## config.mk

```make
export PLATFORM = ihp-sg13g2
export DESIGN_NAME = pixel_pipe_sequencer
export DESIGN_NICKNAME = d
export VERILOG_FILES = /design/src/rtl/pipe_seq_pkg.sv /design/src/rtl/pipe_ready_chain.sv /design/src/rtl/pixel_pipe_sequencer.sv
export SDC_FILE = /design/constraint.sdc
export NUM_CORES = 1
export LEC_CHECK = 0
export BUFFER_PORTS_ARGS = -buffer_cell sg13g2_buf_2
export CORE_MARGIN = 20
export CORE_UTILIZATION = 40
export DETAILED_ROUTE_END_ITERATION = 12
export GPL_TIMING_DRIVEN = 0
export HOLD_SLACK_MARGIN = 0.05
export PLACE_DENSITY = 0.74
export RECOVER_POWER = 100
export SLEW_MARGIN = 30
export SYNTH_ARGS = -nofsm -noshare
export SYNTH_HDL_FRONTEND = slang
export SYNTH_SLANG_ARGS = --single-unit
```

## constraint.sdc

```tcl
create_clock -name clock -period 1.2 [get_ports clock]
set_clock_uncertainty 0.05 [all_clocks]
set_input_delay 0.12 -clock clock [delete_from_list [all_inputs] [get_ports clock]]
set_output_delay 0.12 -clock clock [all_outputs]
set_load 0.02 [all_outputs]
```

## src/rtl/pipe_seq_pkg.sv

```systemverilog
`default_nettype none
// +----------------------------------------------------------------------+
// | pipe_seq_pkg: shared types, defaults and helpers for the sequencer   |
// | Revision: 1.0                                                        |
// +----------------------------------------------------------------------+
package pipe_seq_pkg;

  typedef enum logic [1:0] {
    IDLE  = 2'd0,
    RUN   = 2'd1,
    DRAIN = 2'd2
  } seq_state_t;

  localparam int C_DEFAULT_STAGES  = 5;
  localparam int C_DEFAULT_COUNT_W = 16;

  // Holds at all-ones of the given width; width must be below 64.
  function automatic logic [63:0] sat_inc(input logic [63:0] value, input int width);
    logic [63:0] max_v;
    max_v = (64'd1 << width) - 64'd1;
    return (value >= max_v) ? value : value + 64'd1;
  endfunction

endpackage
`default_nettype wire

```

## src/rtl/pipe_ready_chain.sv

```systemverilog
`default_nettype none
// +----------------------------------------------------------------------+
// | pipe_ready_chain: per-stage valid/eof shift register and ready chain |
// | Revision: 1.0                                                        |
// +----------------------------------------------------------------------+
module pipe_ready_chain #(
  parameter int STAGES = 5
) (
  input  logic              clock,
  input  logic              reset_n,
  input  logic              flush,
  input  logic              load_valid,
  input  logic              load_tag,
  input  logic              out_ready,
  output logic [STAGES-1:0] stage_en,
  output logic [STAGES-1:0] stage_valid,
  output logic              out_tag
);

  logic [STAGES-1:0] r_valid;
  logic [STAGES-1:0] r_tag;
  logic [STAGES-1:0] w_rdy;

  // A stage may load when its contents will move on or it is empty, so
  // bubbles collapse even while the output is stalled.
  assign w_rdy[STAGES-1] = out_ready | ~r_valid[STAGES-1];

  generate
    for (genvar i = 0; i < STAGES - 1; i++) begin : g_rdy
      assign w_rdy[i] = w_rdy[i+1] | ~r_valid[i];
    end
  endgenerate

  assign stage_en    = w_rdy & {STAGES{~flush}};
  assign stage_valid = r_valid;
  assign out_tag     = r_tag[STAGES-1];

  always_ff @(posedge clock) begin
    if (!reset_n || flush) begin
      r_valid <= '0;
      r_tag   <= '0;
    end else begin
      if (stage_en[0]) begin
        r_valid[0] <= load_valid;
        r_tag[0]   <= load_tag;
      end
      for (int i = 1; i < STAGES; i++) begin
        if (stage_en[i]) begin
          r_valid[i] <= r_valid[i-1];
          r_tag[i]   <= r_tag[i-1];
        end
      end
    end
  end

endmodule
`default_nettype wire

```

## src/rtl/pixel_pipe_sequencer.sv

```systemverilog
`default_nettype none
// +----------------------------------------------------------------------+
// | pixel_pipe_sequencer: stage enables, frame FSM and beat/drop counts  |
// | Revision: 1.0                                                        |
// +----------------------------------------------------------------------+
module pixel_pipe_sequencer
  import pipe_seq_pkg::*;
#(
  parameter int STAGES  = C_DEFAULT_STAGES,
  parameter int COUNT_W = C_DEFAULT_COUNT_W
) (
  input  logic               clock,
  input  logic               reset_n,
  input  logic               in_valid,
  output logic               in_ready,
  input  logic               in_sof,
  input  logic               in_eof,
  output logic               out_valid,
  input  logic               out_ready,
  output logic               out_eof,
  input  logic               flush,
  output logic [STAGES-1:0]  stage_en,
  output logic [STAGES-1:0]  stage_valid,
  output logic               busy,
  output logic               frame_done,
  output logic [COUNT_W-1:0] beat_count,
  output logic [COUNT_W-1:0] drop_count
);

  seq_state_t         r_state;
  seq_state_t         w_state_next;
  logic               w_accept;
  logic               w_load;
  logic               w_out_fire;
  logic               w_frame_end;
  logic               w_out_tag;
  logic               r_frame_done;
  logic [COUNT_W-1:0] r_beat_count;
  logic [COUNT_W-1:0] r_drop_count;

  assign in_ready   = stage_en[0] & (r_state != DRAIN);
  assign w_accept   = in_valid & in_ready;
  // Beats outside a frame are consumed but never enter the pipeline.
  assign w_load     = w_accept & ((r_state != IDLE) | in_sof);

  pipe_ready_chain #(
    .STAGES(STAGES)
  ) u_chain (
    .clock       (clock),
    .reset_n     (reset_n),
    .flush       (flush),
    .load_valid  (w_load),
    .load_tag    (w_load & in_eof),
    .out_ready   (out_ready),
    .stage_en    (stage_en),
    .stage_valid (stage_valid),
    .out_tag     (w_out_tag)
  );

  assign out_valid   = stage_valid[STAGES-1];
  assign out_eof     = w_out_tag & out_valid;
  assign w_out_fire  = out_valid & out_ready & ~flush;
  assign w_frame_end = w_out_fire & out_eof & (r_state == DRAIN);
  assign busy        = (|stage_valid) | (r_state != IDLE);
  assign frame_done  = r_frame_done;
  assign beat_count  = r_beat_count;
  assign drop_count  = r_drop_count;

  always_comb begin
    w_state_next = r_state;
    case (r_state)
      IDLE:    if (w_accept && in_sof) w_state_next = in_eof ? DRAIN : RUN;
      RUN:     if (w_accept && in_eof) w_state_next = DRAIN;
      DRAIN:   if (w_frame_end)        w_state_next = IDLE;
      default: w_state_next = IDLE;
    endcase
  end

  always_ff @(posedge clock) begin
    if (!reset_n || flush) begin
      r_state <= IDLE;
    end else begin
      r_state <= w_state_next;
    end
  end

  // frame_done is registered so the final count stays visible for the
  // pulse cycle; the count is cleared on the edge that ends the pulse.
  always_ff @(posedge clock) begin
    if (!reset_n) begin
      r_frame_done <= 1'b0;
      r_beat_count <= '0;
      r_drop_count <= '0;
    end else begin
      r_frame_done <= w_frame_end;
      if (flush || r_frame_done) begin
        r_beat_count <= '0;
      end else if (w_out_fire) begin
        r_beat_count <= COUNT_W'(sat_inc(64'(r_beat_count), COUNT_W));
      end
      if (w_accept && (r_state == IDLE) && !in_sof) begin
        r_drop_count <= COUNT_W'(sat_inc(64'(r_drop_count), COUNT_W));
      end
    end
  end

endmodule
`default_nettype wire

```

=== Word-level counts from Yosys, hierarchy flattened ===
Index checks and enable logic that the tools add are counted.

* $add $sub $neg: 2
* $lt $le $gt $ge: 2
* Equal/unequal tests: 6
* Muxes and demuxes: 5
* Bitwise operators: 26
* Reductions and logical operators: 15

{| class="wikitable"
|+ Operators with widths
! cell !! number
|-
| $add 16x1->16 const B || 2
|-
| $ge 16x16->1 const B || 2
|-
| $and 1x1->1 || 9
|-
| $not 1->1 || 9
|-
| $mux 2 || 4
|-
| $ne 2x2->1 const B || 4
|-
| $or 1x1->1 || 7
|-
| $pmux 2 s3 || 1
|-
| $and 5x5->5 || 1
|-
| $reduce_or 5->1 || 1
|-
| $logic_and 1x1->1 || 4
|-
| $reduce_and 2->1 || 2
|-
| $reduce_and 3->1 || 1
|-
| $eq 2x1->1 const B || 1
|-
| $eq 2x2->1 const B || 1
|-
| $logic_not 1->1 || 2
|-
| $logic_not 2->1 || 1
|-
| $logic_or 1x1->1 || 2
|-
| $reduce_bool 2->1 || 1
|-
| $reduce_or 2->1 || 1
|}

* Flip-flop bits (word level): 45
* Input port bits: 7
* Output and inout bits: 47
* Word-level logic and storage cells: 70

=== Logic depth before layout (Yosys ltp) ===
Gate-level depths: netlist of run 1.

* Depth after elaboration: 12
* Gate-level depth with buffers: 7
* Mapped depth without buffers: 6

=== Cells and area by module ===
Synthesis of run 1 repeated with hierarchy kept, for this count alone.

* Cells, all modules: 279
* Area, all modules: 4,458.0 sq um

{| class="wikitable"
|+ By module, submodules not included
! module !! times used !! cells an instance !! area each (sq um) !! seq. area each (sq um)
|-
| pixel_pipe_sequencer || 1 || 230 || 3,587.1 || 1,714.6
|-
| pipe_ready_chain || 1 || 49 || 870.9 || 489.9
|}

=== Worst setup path before layout of run 1 ===
OpenSTA, ideal clock, no wires.

* Path type: register to register
* Start: register r_drop_count[6] (netlist: drop_count[6])
* End: register r_drop_count[4] (netlist: drop_count[4])
* Library setup time: 118 ps
* Arrival time: 1,087 ps
* Required time: 1,031 ps
* Path slack: -55 ps
* Stages on the path, launching flop included: 7
* Path buffers: 1
* Period minus slack after synthesis: 1,255 ps
* Path through: dfrbpq_1 and4_1 buf_8 nand4_1 nor2_2 nand3b_1 and3_1

* Word-level cells in the longest chain between the ends: 3

{| class="wikitable"
|+ RTL lines
! what !! line !! source
|-
| start, declared || pixel_pipe_sequencer.sv:39 || <nowiki>logic [COUNT_W-1:0] r_drop_count;</nowiki>
|-
| start signal, assigned || pixel_pipe_sequencer.sv:102 || <nowiki>r_drop_count <= COUNT_W'(sat_inc(64'(r_drop_count), COUNT_W));</nowiki>
|-
| $ge 16x16->1 || pipe_seq_pkg.sv:21 || <nowiki>return (value >= max_v) ? value : value + 64'd1;</nowiki>
|-
| $not 1->1 (no source line) || - ||
|-
| $reduce_and 2->1 (no source line) || - ||
|}

No other way between the ends.
A chain may end at the register's enable or synchronous reset.

=== Worst setup path in the final report of run 1 ===
* Start: register r_drop_count[0] (netlist: drop_count[0])
* End: register r_drop_count[9] (netlist: drop_count[9])

* Word-level cells in the longest chain between the ends: 3
* Elaborated cells between the ends (all ways): 4
* Those cells by class: 1 x add/sub; 1 x order compare; 1 x bitwise; 1 x reduce/logical

{| class="wikitable"
|+ RTL lines
! what !! line
|-
| $ge 16x16->1 || pipe_seq_pkg.sv:21
|-
| $not 1->1 (no source line) || -
|-
| $reduce_and 2->1 (no source line) || -
|}

Several ways; a longest one is shown, not always the timed one.

==> impl_metrics.env, run 1 <==
export IMPL_status="finished, violations left"
export IMPL_violations="negative setup slack"
export IMPL_dr_wl_metal3_um=3790
export IMPL_grt_max_degree=9
export IMPL_overflow=0
export IMPL_crit_fanout=5
export IMPL_clock_latency_ns=0.23
export IMPL_yosysTopAreaCellShare_pct=51.1
export IMPL_synth_ff_type="dfrbpq_1"
export IMPL_h_tree_depth=3
export IMPL_min_path_type="input port to register"
export IMPL_maxSlewHeadroom_pct=91.5
export IMPL_dpl_hpwl_um=6540
export IMPL_syn_area_um2=4310
export IMPL_critPathMaxStageDelay_ns=0.21
export IMPL_synth_cells=273
export IMPL_wl_um=8930
export IMPL_route_detailed_drc=0
export IMPL_synth_common_cells="dfrbpq_1, nor2_1, a21oi_1"
export IMPL_cp_top_family="simple AND/OR/NAND/NOR gates"
export IMPL_rsz0062_at_grt="yes"
export IMPL_cts_sinks=45
export IMPL_drt_pass1_iterations=4
export IMPL_antenna_found_initial=0
export IMPL_whs_path_depth=5
export IMPL_cts_buffer_depth=2
export IMPL_setup_slack_ns=-0.00547
export IMPL_leakage_nw=294
export IMPL_critical_path_class="register to register"
export IMPL_io_pins=54
export IMPL_antenna_cells=0
export IMPL_r2r_cells=6
export IMPL_period_minus_slack_ns=1.21
export IMPL_critical_path_most_common_cell="or3_1"
export IMPL_nNetsFinal=442
export IMPL_cts_tree="built"
export IMPL_irDropWorstVdd_mv=5.63
export IMPL_critPathCaptureType="register"
export IMPL_final_max_slew_viol_count=0
export IMPL_drive_gt1_share_pct=18.2
export IMPL_maxCapViolCount=0
export IMPL_wl_metal4_um=159
export IMPL_yosysMostFrequentCell="dfrbpq_1"
export IMPL_p_switching_uw=423
export IMPL_routed_via_count=2312
export IMPL_ant_nets=0
export IMPL_yosysSeqAreaShare_pct=51.1
export IMPL_cp_start_kind="register"
export IMPL_tns_ns=-0.00547
export IMPL_final_util_pct=57.2
export IMPL_tap_cells=0
export IMPL_drtIter0Drc=137
export IMPL_grt_use_total_pct=5.83
export IMPL_min_period_over_period_pct=100
export IMPL_switching_share_pct=15.0
export IMPL_synth_seq_cells=45
export IMPL_worst_path_buf_inv=1
export IMPL_gp_congestion=0.514
export IMPL_hold_viol=0
export IMPL_clock_fmax_mhz=830
export IMPL_numPortBuffers=52
export IMPL_setup_viol=1
export IMPL_grt_pass1_vias=2224
export IMPL_top_layer_used="Metal4"
export IMPL_routed_via_density=5.25
export IMPL_core_um2=10200
export IMPL_power_frac_comb_pct=4.2
export IMPL_syn2layout_area_growth_pct=35.1
export IMPL_internal_power_mw=2.39
export IMPL_drt_metal2_wl_um=4980
export IMPL_seqPwrFrac_pct=72.2
export IMPL_cts_made_buffers=9
export IMPL_tightest_slew_ns=0.214
export IMPL_path_clk_slew_ns=0.05
export IMPL_yosysUniqueCellTypes=29
export IMPL_die_height_um=144
export IMPL_wire_per_inst_um=20.3
export IMPL_syn_area_per_cell_um2=15.8
export IMPL_p_clk_share_pct=23.6
export IMPL_arrival_ns=1.26
export IMPL_power_total_mw=2.82
export IMPL_initial_core_util_pct=42.3
export IMPL_p_per_area_nw_per_um2=483
export IMPL_synth_top_area_cell="dfrbpq_1"
export IMPL_required_ns=1.26
export IMPL_grt_pass1_wl_um=13500
export IMPL_yosysWarningCount=1
export IMPL_cts_root_buf="buf_4"
export IMPL_crit_slowest_cell="or3_1"
export IMPL_drv_fanout=0
export IMPL_cp_cell_sequence="nand4_1 -> or2_1 -> buf_2 -> or3_1 -> or3_1 -> a21oi_2"
export IMPL_synth_area_leaders="dfrbpq_1, nor2_1, a21oi_1, nor3_1, nand2_1"
export IMPL_path_depth=6
export IMPL_die_area_um2=20700
export IMPL_fill_cells=584
export IMPL_dieWidth_um=144
export IMPL_num_rows=26
==> path summary, 6_finish.rpt <==
kind            startpoint       endpoint  slack, ns
max          drop_count[0]  drop_count[9]     -0.005
min              out_ready     frame_done       0.14
min reg2reg     r_state[1]     r_state[0]       0.25
max reg2reg  drop_count[0]  drop_count[9]     -0.005
==> cell families after synthesis <==
logic type	count (synthesis)	share of synthesized area (%)
other	1	0.168
DFF	45	51.1
AOI/OAI and AO/OA	38	8.03
and+or+nand+nor	149	32.0
buffers and inverters	28	4.37
xor gates and xnor gates	8	2.69
muxes	4	1.68
==> sequential cells by signal, summed over array words and instances (netlist names) <==
name                 cells
drop_count              16
r_state                  2
frame_done               1
u_chain.r_tag            5
beat_count              16
u_chain.stage_valid      5
==> layer usage <==
layer	track usage, %	vias up
Metal5	0	-
Metal4	0	0
Metal3	8.94	44
Metal2	15.1	1011
Metal1	-	1257
==> power by group through the flow <==
stage,clock network [mW],logic [mW],registers [mW]
6_report,0.665,0.119,2.03
5_1_grt,0.755,0.132,2.03
4_1_cts,0.694,0.108,2.03
3_5_place_dp,0,0.0974,2.06
3_3_place_gp,0,0.0923,2.06
2_1_floorplan,0,0.0603,2.06
==> tightest hold or removal path, cell delays in order <==
cell and delay, ns:
buf_2 0.07, nand2_1 0.04, nor2_1 0.05, nand2_1 0.07
nor4_1 0.04
==> stage by stage <==
step / std cells / area [µm²] / worst slack (ns) / hold WS, ns
6_report: 440 / 5830 / -0.00547 / 0.143
3_5_place_dp: 375 / 5160 / -0.235 / 0.231
2_1_floorplan: 317 / 4650 / -0.00400 / 0.176
3_3_place_gp: 369 / 5120 / -0.118 / 0.224
5_1_grt: 440 / 5830 / -0.0796 / 0.140
4_1_cts: 412 / 5580 / -0.0299 / 0.126
==> cell type report <==
class                           instances  area, µm²  area share, %
Sequential cell                        45       2240           38.4
Buffer                                  9       85.3           1.46
Timing Repair Buffer                  108        887           15.2
Clock inverter                          3       16.3          0.280
Inverter                               18       99.8           1.71
Tie cell                               45        327           5.60
Multi-Input combinational cell        199       2010           34.5
Clock buffer                           13        160           2.74
==> cells in the final DEF (no fill, tap or decap), types with 10 or more instances in the layout <==
cell type	Yosys	layout
dfrbpq_1	45	25
inv_1	18	20
nand3_1	10	10
o21ai_1	13	13
nand4_1	11	11
nor2_1	34	31
nor3_1	18	13
buf_1	8	88
dfrbpq_2	0	20
buf_4	0	10
nand2_1	20	19
a21oi_1	24	23
tiehi	1	45
buf_2	1	27
==> timing repair <==
item | in CTS | in global routing
pin swaps | 12 | 32
hold buffers | 2 | 0
setup endpoints to repair | 25 | 32
setup buffers | 20 | 29
gates cloned | 0 | 0
gates resized for setup | 19 | 22
endpoints found under the hold margin | 3 | 0
(Power assumes the default switching activity.)
==> inputs of run 2 (changes only) <==
--- a/config.mk
+++ b/config.mk
@@ -6,12 +6,14 @@
 export NUM_CORES = 1
 export LEC_CHECK = 0
 export BUFFER_PORTS_ARGS = -buffer_cell sg13g2_buf_2
+export CAP_MARGIN = 10
 export CORE_MARGIN = 20
 export CORE_UTILIZATION = 40
 export DETAILED_ROUTE_END_ITERATION = 12
 export GPL_TIMING_DRIVEN = 0
 export HOLD_SLACK_MARGIN = 0.05
-export PLACE_DENSITY = 0.74
+export MAX_ROUTING_LAYER = Metal4
+export PLACE_DENSITY = 0.72
 export RECOVER_POWER = 100
 export SLEW_MARGIN = 30
 export SYNTH_ARGS = -nofsm -noshare
==> constraint.sdc (replaced) <==
create_clock -name clock -period 1.4 [get_ports clock]
set_clock_uncertainty 0.05 [all_clocks]
set_input_delay 0.14 -clock clock [delete_from_list [all_inputs] [get_ports clock]]
set_output_delay 0.14 -clock clock [all_outputs]
set_load 0.02 [all_outputs]
==> run 2 against run 1 <==
Effect of this change: critical path type unchanged; total power decreased by 16%; the flow now finishes without violations; largest power group unchanged; clock power decreased by 21%; first-iteration DRC count decreased by 26%; clock-buffer cell count decreased by 4; global-route usage increased by 2.3 points; final cell count decreased by 11%; via count decreased by 6.4%; largest cell class unchanged.
==> impl_metrics.env, run 2 (synthesis results as in run 1) <==
export IMPL_status="completed"
export IMPL_clock_latency_ns=0.23
export IMPL_whs_path_depth=4
export IMPL_dieWidth_um=144
export IMPL_final_max_slew_viol_count=0
export IMPL_crit_fanout=8
export IMPL_p_switching_uw=347
export IMPL_r2r_cells=5
export IMPL_path_clk_slew_ns=0.04
export IMPL_antenna_found_initial=0
export IMPL_cts_buffer_depth=2
export IMPL_cp_start_kind="register"
export IMPL_wl_um=8580
export IMPL_nNetsFinal=399
export IMPL_gp_congestion=0.636
export IMPL_overflow=0
export IMPL_leakage_nw=313
export IMPL_drive_gt1_share_pct=9.16
export IMPL_drt_metal2_wl_um=4750
export IMPL_tap_cells=0
export IMPL_grt_pass1_vias=2213
export IMPL_final_common_cell="buf_1"
export IMPL_min_period_over_period_pct=93.4
export IMPL_final_cell_mix="buf_1, tiehi, dfrbpq_1"
export IMPL_wire_per_inst_um=21.8
export IMPL_critPathCaptureType="register"
export IMPL_grt_max_degree=9
export IMPL_grt_use_total_pct=8.17
export IMPL_maxSlewHeadroom_pct=89.4
export IMPL_die_area_um2=20700
export IMPL_setup_slack_ns=0.0928
export IMPL_period_minus_slack_ns=1.31
export IMPL_power_total_mw=2.36
export IMPL_internal_power_mw=2.01
export IMPL_switching_share_pct=14.7
export IMPL_maxCapViolCount=0
export IMPL_cts_sinks=45
export IMPL_cts_made_buffers=9
export IMPL_core_um2=10200
export IMPL_drtIter0Drc=102
export IMPL_drv_fanout=0
export IMPL_power_frac_comb_pct=3.8
export IMPL_die_height_um=144
export IMPL_seqPwrFrac_pct=73.9
export IMPL_io_pins=54
export IMPL_hold_viol=0
export IMPL_wl_metal4_um=54
export IMPL_numPortBuffers=52
export IMPL_critical_path_class="register to register"
export IMPL_detailedPlace_worstSlack_ns=-0.103
export IMPL_dpl_hpwl_um=6750
export IMPL_antenna_cells=0
export IMPL_ant_nets=0
export IMPL_drt_pass1_iterations=4
export IMPL_routed_via_density=5.50
export IMPL_tightest_slew_ns=0.266
export IMPL_p_per_area_nw_per_um2=443
export IMPL_arrival_ns=1.37
export IMPL_initial_core_util_pct=42.3
export IMPL_setup_viol=0
export IMPL_cts_root_buf="buf_4"
export IMPL_dr_wl_metal3_um=3770
export IMPL_route_detailed_drc=0
export IMPL_required_ns=1.47
export IMPL_irDropWorstVdd_mv=4.69
export IMPL_syn2layout_area_growth_pct=23.3
export IMPL_h_tree_depth=3
export IMPL_grt_pass1_wl_um=13600
export IMPL_routed_via_count=2163
export IMPL_cts_tree="built"
export IMPL_min_path_type="input port to register"
export IMPL_clock_fmax_mhz=765
export IMPL_p_clk_share_pct=22.3
export IMPL_num_rows=26
run 2: cell types whose count changed in the layout (fill, tap and decap cells not counted), moves of 13 or more:
cell      delta
dfrbpq_2    -15
dfrbpq_1    +15
buf_2       -13
buf_1       -32
run 2: routing by layer:
| metal | track usage (%) | part of all wire, % |
|---|---|---|
| Metal2 | 15.3 | 55 |
| Metal3 | 8.98 | 44 |
| Metal4 | 0 | 0.63 |
| Metal5 | - | 0 |
run 2: final cells by class:
cell class	instances	area, µm²
tie	45	327
timing repair buffer	64	512
multi-input combinational	199	1930
fill	631	4870
clock buffer	9	131
clock inverter	3	16.3
buffer	10	92.5
sequential	45	2210
inverter	18	99.8
run 2: per-stage QoR:
| stage | cells | utilization [%] | area (µm²) | TNS, ns | hold slack, ns |
|---|---|---|---|---|---|
| CTS | 391 | 52.5 | 5350 | 0 | 0.130 |
| finish | 393 | 52.2 | 5320 | 0 | 0.152 |
| detailed placement | 375 | 50.5 | 5150 | -0.502 | 0.224 |
| global route | 393 | 52.2 | 5320 | -0.0117 | 0.156 |
| floorplan | 317 | - | 4630 | 0 | 0.196 |
| global placement | 369 | 50.1 | 5110 | 0 | 0.222 |
run 2: what timing repair did:
| item | 4_1_cts | 5_1_grt |
|---|---|---|
| endpoints found under the setup margin | 9 | 13 |
| resized for setup | 2 | 9 |
| hold endpoints to repair | 2 | 0 |
| gates cloned | 0 | 0 |
| hold buffers | 2 | 0 |
| setup buffers | 2 | 2 |
| pin swaps | 2 | 4 |
run 2: critical path, cell delays in order, from the launching register on:
cell and delay [ns]:
dfrbpq_2 0.23, nand3b_1 0.20, or3_1 0.25, nor3_2 0.14, nand4_1 0.16, mux2_1 0.16
run 2: power groups by stage:
stage	Sequential (mW)	Combinational, mW	Clock (mW)
global placement	1.76	0.0794	0
global route	1.74	0.100	0.596
floorplan	1.77	0.0517	0
finish	1.74	0.0891	0.525
detailed placement	1.76	0.0842	0
CTS	1.74	0.0880	0.551
run 2: final timing paths:
path                                  to  slack (ns)                    from
setup reg to reg          beat_count[13]        0.09  u_chain.stage_valid[4]
setup / recovery          beat_count[13]        0.09  u_chain.stage_valid[4]
hold reg to reg               r_state[0]        0.24              r_state[1]
hold / removal    u_chain.stage_valid[4]        0.15               out_ready
==> inputs of run 3 (changes only) <==
--- a/config.mk
+++ b/config.mk
@@ -5,6 +5,7 @@
 export SDC_FILE = /design/constraint.sdc
 export NUM_CORES = 1
 export LEC_CHECK = 0
+export ABC_AREA = 1
 export BUFFER_PORTS_ARGS = -buffer_cell sg13g2_buf_2
 export CAP_MARGIN = 10
 export CORE_MARGIN = 20
==> run 3 against run 2 <==
Effect of this change: synthesized cell count is 7.3% higher; wire length is 21% higher; core utilization is 9.1 points higher; the flow now finishes with violations (negative setup slack); via count is 15% higher; fmax is 24% lower; sequential power hardly changed; largest power group unchanged; sequential share of layout area is 6.3 points lower; synthesized area is 1.0% higher.
==> impl_metrics.env, run 3 <==
export IMPL_status="finished, violations left"
export IMPL_violations="negative setup slack"
export IMPL_multi_input_area_um2=2130
export IMPL_path_clk_slew_ns=0.05
export IMPL_internal_power_mw=2.09
export IMPL_synth_xor_area_share_pct=5.33
export IMPL_cp_start_kind="register"
export IMPL_yosysTopAreaCellShare_pct=50.6
export IMPL_cts_sinks=45
export IMPL_whs_ns=0.0739
export IMPL_yosysSeqAreaShare_pct=50.6
export IMPL_maxSlewHeadroom_pct=88.4
export IMPL_irDropWorstVdd_mv=8.44
export IMPL_worst_path_buf_inv=3
export IMPL_place_inst=398
export IMPL_clock_fmax_mhz=582
export IMPL_cts_root_buf="buf_4"
export IMPL_io_pins=54
export IMPL_yosysWarningCount=1
export IMPL_initial_core_util_pct=42.6
export IMPL_dieWidth_um=144
export IMPL_synth_compound_area_share_pct=11.2
export IMPL_tightest_slew_ns=0.290
export IMPL_drtIter0Drc=163
export IMPL_rsz0062_at_grt="yes"
export IMPL_final_max_slew_viol_count=0
export IMPL_drv_fanout=0
export IMPL_antenna_cells=0
export IMPL_seqPwrFrac_pct=69.8
export IMPL_wl_metal4_um=199
export IMPL_die_height_um=144
export IMPL_final_util_pct=61.3
export IMPL_overflow=0
export IMPL_final_common_cell="buf_1"
export IMPL_r2r_cells=13
export IMPL_cts_made_buffers=9
export IMPL_core_um2=10200
export IMPL_drt_pass1_iterations=4
export IMPL_h_tree_depth=3
export IMPL_yosysMostFrequentCell="dfrbpq_1"
export IMPL_hold_viol=0
export IMPL_fill_cells=582
export IMPL_wl_um=10400
export IMPL_critPathCaptureType="register"
export IMPL_dpl_hpwl_um=6740
export IMPL_yosys_area_share_simple_pct=26.3
export IMPL_gp_congestion=0.660
export IMPL_setup_viol=37
export IMPL_synth_area_leaders="dfrbpq_1, a21oi_1, nand2_1, nand3_1, nor2_1"
export IMPL_setup_slack_ns=-0.319
export IMPL_grt_max_degree=9
export IMPL_final_cell_mix="buf_1, tiehi, dfrbpq_1"
export IMPL_drt_metal2_wl_um=5830
export IMPL_nNetsFinal=483
export IMPL_syn_area_um2=4360
export IMPL_dr_wl_metal3_um=4350
export IMPL_antenna_found_initial=0
export IMPL_synth_top_area_cell="dfrbpq_1"
export IMPL_power_frac_comb_pct=6.9
export IMPL_cp_cell_sequence="nand2_2 -> nor3_2 -> nand4_1 -> nor3_2 -> nand3_1 -> nor3_2 -> nand3_1 -> buf_4 -> buf_16 -> buf_2 -> nand3_1 -> nand2_1 -> nor2_2"
export IMPL_drive_gt1_share_pct=24.9
export IMPL_cp_top_family="simple AND/OR/NAND/NOR gates"
export IMPL_grt_pass1_vias=2440
export IMPL_synth_seq_cells=45
export IMPL_syn2layout_area_growth_pct=44.1
export IMPL_clock_latency_ns=0.23
export IMPL_synth_comb_area_leader="simple AND/OR/NAND/NOR gates"
export IMPL_cts_buffer_depth=2
export IMPL_min_period_over_period_pct=123
export IMPL_maxCapViolCount=0
export IMPL_wire_per_inst_um=21.6
export IMPL_min_path_type="input port to register"
export IMPL_path_depth=13
export IMPL_seqCellArea_um2=2220
export IMPL_p_switching_uw=419
export IMPL_die_area_um2=20800
export IMPL_cts_tree="built"
export IMPL_synth_cells=293
export IMPL_p_per_area_nw_per_um2=400
export IMPL_grt_pass1_wl_um=15500
export IMPL_synth_common_cells="dfrbpq_1, a21oi_1, nand2_1"
export IMPL_critPathMaxStageDelay_ns=0.20
export IMPL_route_detailed_drc=0
export IMPL_leakage_nw=269
export IMPL_tap_cells=0
export IMPL_tns_ns=-8.28
export IMPL_crit_fanout=7
export IMPL_grt_use_total_pct=8.99
export IMPL_crit_slowest_cell="dfrbpq_2"
export IMPL_synth_ff_type="dfrbpq_1"
export IMPL_muxShareOfSynthArea_pct=0
export IMPL_p_clk_share_pct=23.3
export IMPL_period_minus_slack_ns=1.72
export IMPL_routed_via_density=5.19
export IMPL_switching_share_pct=16.7
export IMPL_syn_area_per_cell_um2=14.9
export IMPL_ant_nets=0
export IMPL_num_rows=26
export IMPL_numPortBuffers=53
export IMPL_routed_via_count=2495
export IMPL_yosysUniqueCellTypes=25
export IMPL_arrival_ns=1.78
export IMPL_required_ns=1.46
export IMPL_power_total_mw=2.51
export IMPL_critical_path_class="register to register"
export IMPL_whs_path_depth=3
export IMPL_final_cell_count_no_fill=481
==> run 3: through the flow <==
stage	instance area, µm²	setup WS (ns)
3_3_place_gp	5210	-0.476
4_1_cts	6100	-0.237
2_1_floorplan	4730	-0.239
5_1_grt	6280	-0.426
6_report	6280	-0.319
3_5_place_dp	5270	-0.562
==> run 3: final timing paths <==
kind                    startpoint  slack [ns]          endpoint
setup / recovery     beat_count[1]       -0.32     beat_count[6]
hold / removal              in_eof        0.07  u_chain.r_tag[0]
setup reg to reg     beat_count[1]       -0.32     beat_count[6]
hold reg to reg   u_chain.r_tag[0]        0.24  u_chain.r_tag[1]
==> run 3: per-layer routing <==
| layer | vias to the layer above | global-route usage (%) | part of all wire, % |
|---|---|---|---|
| Metal5 | - | - | 0 |
| Metal4 | 0 | 0 | 1.9 |
| Metal3 | 49 | 9.96 | 42 |
| Metal2 | 1130 | 16.7 | 56 |
| Metal1 | 1316 | - | - |
==> run 3: what timing repair did <==
action,CTS,global route
cloned,0,0
hold endpoints to repair,3,0
endpoints found under the setup margin,35,35
pin swaps,22,30
gates resized for setup,53,35
hold buffers,1,0
setup buffers,58,21
==> run 3: area by class of cell <==
type | instances | share of cell area [%]
Clock inverter | 3 | 0.260
Buffer | 7 | 1.27
Timing Repair Buffer | 129 | 18.3
Clock buffer | 13 | 2.54
Multi-Input combinational cell | 203 | 33.9
Sequential cell | 45 | 35.3
Tie cell | 45 | 5.20
Inverter | 36 | 3.18
==> run 3: tightest hold or removal path, cell delays in order <==
cell,delay [ns]
buf_2,0.07
nand2_1,0.05
a21oi_1,0.06
==> run 3: cells by family (layout without fill, tap and decap cells) <==
| group | after synthesis | count (layout) |
|---|---|---|
| flops | 45 | 45 |
| simple gates | 134 | 134 |
| compound gates | 53 | 53 |
| other cells | 1 | 45 |
| buf+inv | 44 | 188 |
| xor+xnor | 16 | 16 |
==> run 3: power groups by stage <==
stage                     Combinational, mW  Clock (mW)  Sequential [mW]
after detailed placement              0.124           0             1.78
after floorplan                      0.0763           0             1.78
final                                 0.173       0.584             1.75
after global placement                0.119           0             1.78
after CTS                             0.161       0.600             1.75
after global routing                  0.189       0.640             1.75
